===== src/rtl/axi_burst_write_engine.sv =====
// -----------------------------------------------------------------------------
// axi_burst_write_engine
//
// Turns a (start address, beat count) request into one or more AXI4 INCR
// write bursts. The write data comes from a simple valid/ready stream.
//
// Each burst is the smallest of three limits:
//   - the beats still remaining in the request,
//   - MAX_BURST,
//   - the beats left before the next 4 KB address boundary.
// Only one burst is in flight at a time: AW, then all W beats, then B.
//
// Ports
//   axi_aclk, axi_resetn    clock, asynchronous active-low reset
//   req_valid/req_ready     request handshake; req_ready is high only when idle
//   req_addr, req_beats     start byte address (beat aligned), total beats
//   done                    one-cycle pulse when the whole request finishes
//   err                     sticky: some burst returned a non-OKAY bresp
//   s_data/s_valid/s_ready  write data stream, passed straight to the W channel
//   axi_aw*                 AXI write address channel (master side)
//   axi_w*                  AXI write data channel (master side)
//   axi_b*                  AXI write response channel (master side)
// -----------------------------------------------------------------------------
module axi_burst_write_engine #(
   parameter int IDSIZE    = 3,
   parameter int ID        = 0,
   parameter int ASIZE     = 32,
   parameter int DSIZE     = 256,
   parameter int LSIZE     = 8,
   parameter int MAX_BURST = 256,
   parameter int TSIZE     = 24
) (
   input  logic                 axi_aclk,
   input  logic                 axi_resetn,
   // request / status
   input  logic                 req_valid,
   output logic                 req_ready,
   input  logic [ASIZE-1:0]     req_addr,
   input  logic [TSIZE-1:0]     req_beats,
   output logic                 done,
   output logic                 err,
   // write data stream
   input  logic [DSIZE-1:0]     s_data,
   input  logic                 s_valid,
   output logic                 s_ready,
   // AW channel
   output logic [IDSIZE-1:0]    axi_awid,
   output logic [ASIZE-1:0]     axi_awaddr,
   output logic [LSIZE-1:0]     axi_awlen,
   output logic [2:0]           axi_awsize,
   output logic [1:0]           axi_awburst,
   output logic                 axi_awvalid,
   input  logic                 axi_awready,
   // W channel
   output logic [DSIZE-1:0]     axi_wdata,
   output logic [DSIZE/8-1:0]   axi_wstrb,
   output logic                 axi_wlast,
   output logic                 axi_wvalid,
   input  logic                 axi_wready,
   // B channel
   input  logic [IDSIZE-1:0]    axi_bid,
   input  logic [1:0]           axi_bresp,
   input  logic                 axi_bvalid,
   output logic                 axi_bready
);

   localparam int BYTES  = DSIZE / 8;
   localparam int BSHIFT = $clog2(BYTES);
   // Burst length needs one bit more than awlen: MAX_BURST may equal 2**LSIZE.
   localparam int BW     = LSIZE + 1;
   // Working width for the min() compare: holds the remaining count and the
   // 4 KB room (up to 4096 beats at byte-wide data).
   localparam int CW     = (TSIZE > 13) ? TSIZE + 1 : 14;

   localparam logic [IDSIZE-1:0] ID_C     = IDSIZE'(ID);
   localparam logic [2:0]        AWSIZE_C = 3'(BSHIFT);

   typedef enum logic [2:0] {
      S_IDLE,
      S_CALC,
      S_AW,
      S_W,
      S_B,
      S_DONE
   } state_t;

   state_t            state_q;
   state_t            state_d;

   logic [ASIZE-1:0]  addr_q;
   logic [TSIZE-1:0]  remain_q;
   logic [BW-1:0]     blen_q;
   logic [BW-1:0]     beat_q;
   logic              err_q;

   logic              accept;
   logic              beat_hs;
   logic              last_beat;
   logic              b_hit;
   logic [TSIZE-1:0]  remain_after;

   // Length of the next burst from the current address and remaining count.
   // The address is beat aligned, so the room to the 4 KB boundary divides
   // exactly into beats.
   function automatic logic [BW-1:0] calc_blen(input logic [ASIZE-1:0] a,
                                               input logic [TSIZE-1:0] rem);
      logic [12:0]   room_bytes;
      logic [CW-1:0] room;
      logic [CW-1:0] n;
      room_bytes = 13'h1000 - {1'b0, a[11:0]};
      room       = CW'(room_bytes >> BSHIFT);
      n          = CW'(rem);
      if (n > CW'(MAX_BURST)) n = CW'(MAX_BURST);
      if (n > room)           n = room;
      return BW'(n);
   endfunction

   assign accept       = req_ready && req_valid && (req_beats != '0);
   assign beat_hs      = (state_q == S_W) && s_valid && axi_wready;
   assign last_beat    = (beat_q == blen_q - BW'(1));
   assign b_hit        = (state_q == S_B) && axi_bvalid && (axi_bid == ID_C);
   assign remain_after = remain_q - TSIZE'(blen_q);

   // State register
   always_ff @(posedge axi_aclk or negedge axi_resetn) begin
      if (!axi_resetn) begin
         state_q <= S_IDLE;
      end else begin
         state_q <= state_d;
      end
   end

   // Next state and handshake outputs
   always_comb begin
      state_d     = state_q;
      req_ready   = 1'b0;
      axi_awvalid = 1'b0;
      axi_wvalid  = 1'b0;
      axi_wlast   = 1'b0;
      s_ready     = 1'b0;
      axi_bready  = 1'b0;
      done        = 1'b0;
      case (state_q)
         S_IDLE: begin
            // Gated by the reset pin so req_ready is low while reset is held.
            req_ready = axi_resetn;
            if (accept) state_d = S_CALC;
         end
         S_CALC: begin
            state_d = S_AW;
         end
         S_AW: begin
            axi_awvalid = 1'b1;
            if (axi_awready) state_d = S_W;
         end
         S_W: begin
            axi_wvalid = s_valid;
            s_ready    = axi_wready;
            axi_wlast  = s_valid && last_beat;
            if (beat_hs && last_beat) state_d = S_B;
         end
         S_B: begin
            axi_bready = 1'b1;
            if (b_hit) state_d = (remain_after == '0) ? S_DONE : S_CALC;
         end
         S_DONE: begin
            done    = 1'b1;
            state_d = S_IDLE;
         end
         default: begin
            state_d = S_IDLE;
         end
      endcase
   end

   // Address, counters and sticky error
   always_ff @(posedge axi_aclk or negedge axi_resetn) begin
      if (!axi_resetn) begin
         addr_q   <= '0;
         remain_q <= '0;
         blen_q   <= '0;
         beat_q   <= '0;
         err_q    <= 1'b0;
      end else begin
         case (state_q)
            S_IDLE: begin
               if (accept) begin
                  addr_q   <= req_addr;
                  remain_q <= req_beats;
                  err_q    <= 1'b0;
               end
            end
            S_CALC: begin
               blen_q <= calc_blen(addr_q, remain_q);
               beat_q <= '0;
            end
            S_W: begin
               if (beat_hs) beat_q <= beat_q + BW'(1);
            end
            S_B: begin
               if (b_hit) begin
                  // Carry past ASIZE falls off: the address wraps.
                  addr_q   <= addr_q + (ASIZE'(blen_q) << BSHIFT);
                  remain_q <= remain_after;
                  if (axi_bresp != 2'b00) err_q <= 1'b1;
               end
            end
            default: begin
            end
         endcase
      end
   end

   assign axi_awid    = ID_C;
   assign axi_awaddr  = addr_q;
   assign axi_awlen   = LSIZE'(blen_q - BW'(1));
   assign axi_awsize  = AWSIZE_C;
   assign axi_awburst = 2'b01;
   assign axi_wdata   = s_data;
   assign axi_wstrb   = '1;
   assign err         = err_q;

endmodule

===== config.mk =====
export PLATFORM = asap7
export DESIGN_NAME = axi_burst_write_engine
export DESIGN_NICKNAME = d
export VERILOG_FILES = /design/src/rtl/axi_burst_write_engine.sv
export SDC_FILE = /design/constraint.sdc
export NUM_CORES = 1
export LEC_CHECK = 0
export BUFFER_PORTS_ARGS = -buffer_cell BUFx2_ASAP7_75t_R
export CAP_MARGIN = 20
export CORE_AREA = 0.8 0.8 21.9 22.1
export CORNER = WC
export DETAILED_ROUTE_END_ITERATION = 6
export DIE_AREA = 0 0 22.7 22.9
export PLACE_DENSITY = 0.61
export RECOVER_POWER = 100
export SETUP_SLACK_MARGIN = 10.0
export SLEW_MARGIN = 20
export SYNTH_ARGS = -nofsm -noshare
export SYNTH_HDL_FRONTEND = slang
export SYNTH_SLANG_ARGS = --single-unit

===== constraint.sdc =====
# times in ps, capacitances in fF
create_clock -name axi_aclk -period 939 [get_ports axi_aclk]
set_input_delay 46.95 -clock axi_aclk [delete_from_list [all_inputs] [get_ports axi_aclk]]
set_output_delay 46.95 -clock axi_aclk [all_outputs]
set_load 5 [all_outputs]

Yosys cells after proc, flatten, opt, wreduce, memory -nomap -nowiden
Cells that the tools add are included.

Logic and storage cells: 72. Flip-flop bits (word level): 78.

Order comparisons: 2. Muxes and demuxes: 28. $add $sub $neg: 5. Equality and inequality tests: 12. Reduce and logical (&&, ||, !) cells: 19.

Operator list (count): 2-to-1 mux 24 bit (3); 2-to-1 mux 32 bit (2); one-hot mux 32 bit (2 select lines) (1); one-hot mux 24 bit (2 select lines) (1); adder 32 x 14 -> 32 bit (1); greater-than comparator 25 x 8 -> 1 bit (1); 2-to-1 mux 25 bit (1); greater-than comparator 24 x 9 -> 1 bit (second input constant) (1); logical NOT 24 bit (1); nonzero test 24 bit (1); subtractor 24 x 9 -> 24 bit (1); 2-to-1 mux 9 bit (2); one-hot mux 9 bit (2 select lines) (1); 2-to-1 mux 3 bit (5); one-hot mux 3 bit (5 select lines) (1); subtractor 13 x 12 -> 13 bit (first input constant) (1); 2-to-1 mux 1 bit (10); adder 9 x 1 -> 9 bit (second input constant) (1); == test 9 bit (1); subtractor 9 x 1 -> 9 bit (second input constant) (1); logical AND 1 bit (8); != test 2 bit (second input constant) (4); AND reduction 4 bit (2); == test 3 x 2 -> 1 bit (second input constant) (2); 8 further kinds (13).

Depth between registers and ports, before layout
Gate-level depths: netlist of run 1.

Word-level depth: 6. Mapped depth: 13.

Worst setup path before layout of run 1
No wires, ideal clock.

Path kind: register to register. Start point: register addr_q[6] (netlist: axi_awaddr[6]). End point: register addr_q[26] (netlist: axi_awaddr[26]). Stages on the path, launching flop included: 14. Path slack: 164.7 ps. Required time: 906.6 ps. Arrival time: 741.9 ps. Cell sequence: DFFASRHQNx1 -> BUFx3 -> INVx1 -> FAx1 -> MAJx2 -> OA211x2 -> OA21x2 -> OR5x1 -> OR3x1 -> OR3x1 -> OA211x2 -> INVx1 -> OA211x2 -> BUFx6f.

Longest elaborated chain between the ends: 3.

Ends and longest elaborated chain: start, declared (line 90) `logic [ASIZE-1:0] addr_q;`; start signal, assigned (line 188) `addr_q <= req_addr;`; start signal, assigned (line 203) `addr_q <= addr_q + (ASIZE'(blen_q) << BSHIFT);`; adder 32 x 14 -> 32 bit (line 203); 2-to-1 mux 32 bit (line 201) `if (b_hit) begin`; one-hot mux 32 bit (2 select lines) (line 185) `case (state_q)`.

Every way passes these cells. The select of a mux whose other input is x is not followed. A chain may end at the register's enable or synchronous reset.

Worst setup path in the final report of run 1
Start point: register blen_q[1]. End point: register addr_q[23] (netlist: axi_awaddr[23]).

Longest elaborated chain between the ends: 3.

Ends and longest elaborated chain: start, declared (line 92) `logic [BW-1:0] blen_q;`; start signal, assigned (line 194) `blen_q <= calc_blen(addr_q, remain_q);`; adder 32 x 14 -> 32 bit (line 203); 2-to-1 mux 32 bit (line 201); one-hot mux 32 bit (2 select lines) (line 185).

Every way passes these cells. The select of a mux whose other input is x is not followed.

==> results_dict.tcl, run 1 <==
set metrics [dict create \
    drc 0 \
    grt_overflow 0 \
    rsz0062_at_grt "no" \
    switching_power_uw 352 \
    p_int_uw 385 \
    finalWorstSetupSlack_ps 152 \
    synth_cells 1069 \
    netSwitchingFraction 0.477 \
    clk_latency_ps 97 \
    worstMarginPinSlew_ps 329 \
    routedWlPerCell_microns 3.03 \
    final_design_area_no_fill_sq_um 118 \
    grt_pass1_wl_mm 5.04 \
    relSlewSlack -0.0296 \
    synth_flop_cell "DFFASRHQNx1" \
    hold_path_depth 4 \
    hold_viol_final 0 \
    cp.required_ps 1010 \
    pre_cts_ws_ps 162 \
    min_period_over_period 0.838 \
    clk_pin_slew_ps 43 \
    place_hpwl_mm 2.81 \
    cts_resized 0 \
    async_flop_share 1.00 \
    num_vias 9176 \
    p_leak_uw 1.11 \
    via_per_inst 7.85 \
    p_clk_frac 0.072 \
    multi_input_area_sq_um 60.6 \
    fmax_mhz 1270 \
    dr.pass1.iters 4 \
    ys_ff_latch 77 \
    ff2ff_setup_slack_ps 152 \
    fill_cells 2099 \
    p_total_uw 738 \
    place_congestion 0.586 \
    diodes 0 \
    finalSetupViolations 0 \
    critical_path_arrival_ps 858 \
    vdd_ir_drop_max_uv 1430 \
    nets 1334 \
    drive_gt1_frac 0.388 \
    power_frac_comb 0.672 \
    status "complete, but fails checks" \
    slowest_delay_ps 141 \
    cts_buffers 9 \
    htree_levels 3 \
    grtUsageTotal 0.0790 \
    core.rowCount 78 \
    port_buffers 115 \
    cp_max_fo 9 \
    holdCritPathClass "in2reg" \
    reg2reg_from "blen_q[1]$_DFFE_PN0P_" \
    timing.rr.end "axi_awaddr[23]$_DFFE_PN0P_" \
    die_height_microns 22.9 \
    cp_cell_sequence "INVx1 -> FAx1 -> MAJx2 -> OA211x2 -> OA21x2 -> OR5x1 -> OR2x2 -> OR3x1 -> OR3x1 -> AO32x1 -> INVx1" \
    totalWireLength_mm 3.55 \
    hold-worst-slack_ps 5.36 \
    cts_tree "built" \
    syn_area_sq_um 120 \
    maxSlewViolCount 47 \
    skew_ps 9.61 \
    core_area_sq_um 444 \
    start_util 0.271 \
    layout_common_cells "177 x BUFx2, 112 x TIEHIx1, 80 x INVx1" \
    cp_slowest_cell "DFFASRHQNx1" \
    seq_area_sq_um 29.2 \
    layout_commonest_cell "BUFx2" \
    synth_cell_types 41 \
    cap_violations 0 \
    cp-end-kind "register" \
    drt_iter0_drc 203 \
    cp-startpoint "blen_q[1]$_DFFE_PN0P_" \
    io_pins 668 \
    cts_buffer_depth 2 \
    violations "max-slew violations" \
    grt_pass1_vias 8244 \
    dpl_cell_area_sq_um 112 \
    clock_sinks 77 \
    period_needed_ps 787 \
    crit_type "reg2reg" \
    powerDensity_nw_per_um2 6250 \
    dieArea_sq_um 520 \
    grt_max_degree 47 \
    synth_seq_area_share 0.243 \
    ys_warn_count 1 \
    cts_root_buf "BUFx4" \
    setup-tns-final_ps 0 \
    avgSynthCellArea_sq_um 0.113 \
    area_delta_synth_final_pct -1.79 \
    rr_worst_depth 11 \
    critPathLaunchType "register" \
    critPathCapture "axi_awaddr[23]$_DFFE_PN0P_" \
    die_x_microns 22.7 \
    seqPwrFrac 0.256 \
    postRouteAntennaNets 0 \
]
[power by group through the flow]
stage,Sequential [uW],Clock (uW),Combinational [uW]
2_1_floorplan,158,0,500
3_5_place_dp,191,0,492
3_3_place_gp,190,0,491
5_1_grt,193,56.1,519
4_1_cts,189,53.9,497
6_report,189,52.9,496
[stage by stage]
stage,instances,utilization
after floorplan,1184,-
after global placement,1105,0.254
after detailed placement,1105,0.254
after CTS,1163,0.265
after global routing,1169,0.266
final,1169,0.266
[worst min path at each step]
stage,start,end,slack [ps]
3_5_place_dp,axi_resetn,blen_q[6]$_DFFE_PN0P_,83
2_1_floorplan,axi_resetn,axi_awaddr[0]$_DFFE_PN0P_,19
5_1_grt,req_beats[11],remain_q[11]$_DFFE_PN0P_,0.4
6_report,req_beats[11],remain_q[11]$_DFFE_PN0P_,5
3_3_place_gp,axi_resetn,blen_q[6]$_DFFE_PN0P_,82
4_1_cts,req_addr[29],axi_awaddr[29]$_DFFE_PN0P_,0.3
[cells in the mapped netlist, types with 22 or more instances]
| cell | number | area (sq um) |
|---|---|---|
| OA21x2 | 33 | 3.37 |
| AO21x1 | 58 | 5.07 |
| DFFASRHQNx1 | 77 | 29.2 |
| NAND2x1 | 37 | 3.24 |
| AND2x2 | 38 | 3.32 |
| OR2x2 | 22 | 1.92 |
| AND3x1 | 48 | 4.20 |
| XNOR2x2 | 43 | 6.90 |
| INVx1 | 80 | 3.50 |
| OA211x2 | 24 | 2.80 |
| OR3x1 | 38 | 3.32 |
| BUFx2 | 352 | 25.7 |
[cell type report]
type,count,share of cell area
clock buffers,13,0.0125
clock inverters,3,0.00432
inverters,80,0.0296
multi-input cells,546,0.513
flip-flops and latches,77,0.247
well taps,156,0.0385
tie cells,117,0.0433
repair buffers,177,0.111
[registers in the layout, indices dropped and copies added (netlist names)]
signal / cells
state_q: 3
remain_q: 24
blen_q: 8
axi_awaddr: 32
err: 1
beat_q: 9
[repair_timing]
item	in CTS	in global routing
hold buffers	42	4
endpoints found under the hold margin	70	4
setup buffers	0	0
[logic make-up after synthesis]
family,count (synthesis),synth area share
buffers and inverters,444,0.253
AND/OR/NAND/NOR,260,0.203
AO/OA/AOI/OAI,220,0.215
flip-flops,77,0.243
XOR/XNOR,52,0.0695
adder cells (fa/ha/maj),14,0.0165
other,2,0.000727
[layer usage]
metal  up-vias  wire length (microns)  track usage
M7           -                     10      0.00192
M6           8                    105       0.0261
M5         160                    316       0.0380
M4         443                    462       0.0358
M3         711                   1480        0.139
M2        4762                   1170        0.163
M1        3092                      -            -
[critical path, delay by kind of cell (launching register included)]
family                     cells  cell delay [ps]
AOI/OAI and AO/OA              3              150
adders and majority gates      2              120
buffers and inverters          2               87
DFF                            1              141
and+or+nand+nor                4              260
Power figures use the tool's default switching activity.
==> run 2, diff against run 1 <==
- clock period: 939 -> 795 ps (I/O delays scaled with it)
==> run 2 against run 1 <==
The flow still finishes with violations (max-slew violations). Maximum frequency increased by 7.5%. Non-clock buffer count up 32. Utilization is 0.46 points higher. Critical path type unchanged. Sequential share of layout area shrank 0.42 points. Combinational power is 21% higher. Register-to-register slack worse by 89 ps.
==> results_dict.tcl, run 2 (synthesis gave the netlist of run 1 again) <==
set metrics [dict create \
    status "complete, but fails checks" \
    violations "max-slew violations" \
    drc 0 \
    cp.required_ps 886 \
    powerDensity_nw_per_um2 7280 \
    critPathCapture "axi_awaddr[10]$_DFFE_PN0P_" \
    cap_violations 0 \
    die_x_microns 22.7 \
    drt_iter0_drc 191 \
    skew_ps 9.14 \
    maxSlewViolCount 69 \
    core_area_sq_um 444 \
    num_vias 9298 \
    diodes 0 \
    crit_type "reg2reg" \
    cts_buffer_depth 2 \
    cp_num_buf_inv 2 \
    grtUsageTotal 0.0803 \
    seq_area_sq_um 29.2 \
    cts_buffers 9 \
    totalWireLength_mm 3.62 \
    final_cells 1201 \
    vdd_ir_drop_max_uv 2620 \
    cp-end-kind "register" \
    cts_root_buf "BUFx4" \
    place_inst 1117 \
    finalSetupViolations 0 \
    slowest_delay_ps 120 \
    die_height_microns 22.9 \
    critical_path_arrival_ps 823 \
    fill_cells 2111 \
    layout_common_cells "207 x BUFx2, 112 x TIEHIx1, 80 x INVx1" \
    grt_max_degree 69 \
    clk_latency_ps 100 \
    cp_slowest_cell "BUFx2" \
    place_congestion 0.580 \
    dieArea_sq_um 520 \
    dr.pass1.iters 4 \
    min_period_over_period 0.921 \
    timing.rr.end "axi_awaddr[10]$_DFFE_PN0P_" \
    routedWlPerCell_microns 3.01 \
    cp.depth 8 \
    cp-startpoint "state_q[2]$_DFFE_PN0P_" \
    grt_pass1_vias 8360 \
    grt_overflow 0 \
    clk_pin_slew_ps 47 \
    multi_input_area_sq_um 60.6 \
    via_per_inst 7.74 \
    port_buffers 115 \
    critPathLaunchType "register" \
    htree_levels 3 \
    drive_gt1_frac 0.406 \
    start_util 0.271 \
    cp_cell_sequence "BUFx5 -> AND3x1 -> AO21x1 -> AND2x2 -> BUFx2 -> NAND2x1 -> OR3x1 -> OA211x2" \
    postRouteAntennaNets 0 \
    place_hpwl_mm 2.87 \
    cts_tree "built" \
    cts_setup_buffers 0 \
    io_pins 668 \
    holdCritPathClass "in2async" \
    relSlewSlack -0.640 \
    fmax_mhz 1370 \
    cp_max_fo 36 \
    p_leak_uw 1.13 \
    core.rowCount 78 \
    grt_pass1_wl_mm 5.13 \
    rsz0062_at_grt "no" \
    period_needed_ps 732 \
    worstMarginPinSlew_ps 525 \
    area_delta_synth_final_pct -0.0973 \
    hold_viol_final 0 \
    nets 1366 \
    reg2reg_from "state_q[2]$_DFFE_PN0P_" \
    setup-tns-final_ps 0 \
    clock_sinks 77 \
    layout_commonest_cell "BUFx2" \
    cpLargestDelayFamily "simple AND/OR/NAND/NOR gates" \
    rr_worst_depth 8 \
    ff2ff_setup_slack_ps 63 \
    largest_reg_flops 32 \
]
[run 2: area by class of cell]
| cell class | instances | area share |
|---|---|---|
| clock buffer | 10 | 0.00825 |
| clock inverter | 6 | 0.00643 |
| inverter | 80 | 0.0291 |
| multi-input combinational | 546 | 0.504 |
| sequential | 77 | 0.243 |
| tap | 156 | 0.0379 |
| tie | 117 | 0.0426 |
| timing repair buffer | 209 | 0.128 |
[run 2: report_power, final]
part / leakage [uW] / switching [uW] / internal (uW)
clock network: 0.0251 / 37.0 / 20.5
logic: 0.915 / 318 / 283
registers: 0.190 / 66.5 / 149
[run 2: repair_timing]
| item | 4_1_cts | 5_1_grt |
|---|---|---|
| hold endpoints to repair | 56 | 8 |
| gates resized for setup | 0 | 0 |
| endpoints found under the setup margin | 0 | 0 |
| hold buffers | 58 | 8 |
[run 2: routing by layer]
layer	vias to the layer above	track usage	wire (microns)
M1	3156	-	-
M2	4914	0.161	1190
M3	626	0.144	1550
M4	436	0.0380	450
M5	160	0.0384	313
M6	6	0.0261	105
M7	-	0.00192	10
[run 2: worst register-to-register path: stages (launching register included)]
cell	delay [ps]
DFFASRHQNx1	97
BUFx5	71
AND3x1	70
AO21x1	81
AND2x2	58
BUFx2	120
NAND2x1	105
OR3x1	65
OA211x2	56
[run 2: worst min path at each step]
stage,from,slack [ps],endpoint
finish,axi_resetn,2,beat_q[2]$_DFFE_PN0P_
global route,axi_resetn,0.4,beat_q[1]$_DFFE_PN0P_
CTS,req_addr[11],0.3,axi_awaddr[11]$_DFFE_PN0P_
detailed placement,axi_resetn,51,beat_q[1]$_DFFE_PN0P_
global placement,axi_resetn,52,beat_q[2]$_DFFE_PN0P_
floorplan,axi_resetn,12,axi_awaddr[0]$_DFFE_PN0P_
[run 2: per-stage QoR]
| step | power, uW | hold WS (ps) | setup WS, ps | instance area [sq um] | util |
|---|---|---|---|---|---|
| after floorplan | 776 | 11.5 | 20.7 | 125 | - |
| after global placement | 812 | 51.9 | 79.6 | 113 | 0.256 |
| after detailed placement | 815 | 51.3 | 74.1 | 113 | 0.256 |
| after CTS | 876 | 0.253 | 71.9 | 119 | 0.269 |
| after global routing | 911 | 0.368 | 36.4 | 120 | 0.271 |
| final | 875 | 2.25 | 63.2 | 120 | 0.271 |
==> run 3, diff against run 2 <==
- CORE_AREA: 0.8 0.8 21.9 22.1 -> 1 1 22.1 22.3
- DIE_AREA: 0 0 22.7 22.9 -> 0 0 23.1 23.3
==> run 3 against run 2 <==
The flow still finishes with violations (max-slew violations). Combinational power grew 1%. Clock power grew 6.3%. Clock skew grew 0.49 ps. Register-to-register slack gained 6 ps. Die area grew 3.5%. Utilization grew 0.095 points. Final cell count grew 0.33%. Setup slack gained 6.3 ps. Sequential share of layout area shrank 0.085 points. Sequential power shrank 2%. Critical path type unchanged. Critical endpoint is now axi_awaddr[26]$_DFFE_PN0P_.
==> results_dict.tcl, run 3 (synthesis gave the netlist of run 1 again) <==
set metrics [dict create \
    maxSlewViolCount 78 \
    grt_pass1_vias 8291 \
    cp_max_fo 6 \
    place_hpwl_mm 2.89 \
    area_delta_synth_final_pct 0.254 \
    cts_tree "built" \
    cp.required_ps 867 \
    grt_max_degree 78 \
    critPathLaunchType "register" \
    ff2ff_setup_slack_ps 69 \
    drt_iter0_drc 181 \
    hold_path_depth 3 \
    cts_buffers 9 \
    hold_start "req_addr[27]" \
    setup-tns-final_ps 0 \
    clock_sinks 77 \
    skew_ps 9.63 \
    cts_resized 0 \
    crit_type "reg2reg" \
    cts-hold-fix-buffers 57 \
    grt_overflow 0 \
    worstMarginPinSlew_ps 575 \
    min_period_over_period 0.913 \
    timing.rr.end "axi_awaddr[26]$_DFFE_PN0P_" \
    drc 0 \
    grtUsageTotal 0.0772 \
    rsz0062_at_grt "no" \
    rr_worst_depth 12 \
    clk_pin_slew_ps 44 \
    critical_path_arrival_ps 798 \
    postRouteAntennaNets 0 \
    core_area_sq_um 444 \
    fmax_mhz 1380 \
    start_util 0.271 \
    io_pins 668 \
    htree_levels 3 \
    dr.pass1.iters 6 \
    core.rowCount 78 \
    via_per_inst 7.70 \
    finalWorstSetupSlack_ps 69.4 \
    relSlewSlack -0.796 \
    largest_reg_flops 32 \
    cp-end-kind "register" \
    layout_common_cells "210 x BUFx2, 112 x TIEHIx1, 80 x INVx1" \
    dieArea_sq_um 538 \
    final_cells 1205 \
    place_inst 1122 \
    holdCritPathClass "in2reg" \
    cts_setup_buffers 0 \
    nets 1370 \
    totalWireLength_mm 3.64 \
    wl_m4_microns 452 \
    die_x_microns 23.1 \
    hold_viol_final 0 \
    wirelength_m2_mm 1.18 \
    vdd_ir_drop_max_uv 1730 \
    diodes 0 \
    period_needed_ps 726 \
    powerDensity_nw_per_um2 7320 \
    cts_buffer_depth 2 \
    clk_latency_ps 99 \
    routedWlPerCell_microns 3.02 \
    finalSetupViolations 0 \
    p_leak_uw 1.14 \
    status "complete, but fails checks" \
    num_vias 9273 \
    grt_pass1_wl_mm 5.07 \
    pre_cts_ws_ps 79.2 \
    hold_end "axi_awaddr[27]$_DFFE_PN0P_" \
    layout_commonest_cell "BUFx2" \
    violations "max-slew violations" \
    m3WireLength_mm 1.50 \
    postLayoutCoreUtil 0.272 \
    reg2reg_from "axi_awaddr[5]$_DFFE_PN0P_" \
    die_height_microns 23.3 \
    drive_gt1_frac 0.408 \
    place_congestion 0.584 \
    cts_root_buf "BUFx4" \
    port_buffers 115 \
    cap_violations 0 \
]
==> run 3: worst max-delay path by stage <==
stage	from	endpoint	slack, ps
3_3_place_gp	axi_awaddr[5]$_DFFE_PN0P_	axi_awaddr[23]$_DFFE_PN0P_	82
5_1_grt	blen_q[0]$_DFFE_PN0P_	axi_awaddr[23]$_DFFE_PN0P_	48
6_report	axi_awaddr[5]$_DFFE_PN0P_	axi_awaddr[26]$_DFFE_PN0P_	69
4_1_cts	axi_awaddr[5]$_DFFE_PN0P_	axi_awaddr[26]$_DFFE_PN0P_	73
2_1_floorplan	axi_awaddr[6]$_DFFE_PN0P_	axi_awaddr[26]$_DFFE_PN0P_	21
3_5_place_dp	axi_awaddr[5]$_DFFE_PN0P_	axi_awaddr[26]$_DFFE_PN0P_	79
==> run 3: power breakdown <==
part / switching, uW / total, uW / internal [uW]
combinational: 322 / 609 / 286
sequential: 62.7 / 212 / 149
clock: 36.8 / 61.1 / 24.3
total: 422 / 883 / 460
==> run 3: per-layer routing <==
metal | part of all wire | vias to the layer above | GRT usage
M1 | - | 3164 | -
M2 | 0.32 | 4860 | 0.153
M3 | 0.41 | 657 | 0.135
M4 | 0.12 | 414 | 0.0355
M5 | 0.10 | 170 | 0.0419
M6 | 0.037 | 8 | 0.0297
M7 | 0 | - | 0
==> run 3: worst max-delay path, cell delays in order (launching register included) <==
cell	delay (ps)
DFFASRHQNx1	99
OR2x2	46
INVx1	27
FAx1	43
MAJx2	56
OA211x2	57
OA21x2	48
OR5x1	96
OR3x1	66
OR3x1	57
OA211x2	53
INVx1	13
OA211x2	38
==> run 3: cell type report <==
type	count	area [sq um]
clock buffers	11	1.20
clock inverters	5	0.714
fillers	2123	323
inverters	80	3.50
multi-input cells	546	60.6
flip-flops and latches	77	29.2
well taps	156	4.55
tie cells	117	5.12
repair buffers	213	15.7
==> run 3: stage by stage <==
stage / hold slack (ps) / power, uW / cell area [sq um]
floorplan: 11.5 / 776 / 125
global placement: 79.6 / 815 / 114
detailed placement: 79.6 / 818 / 114
CTS: 0.413 / 884 / 120
global route: 0.728 / 917 / 121
finish: 9.25 / 883 / 121
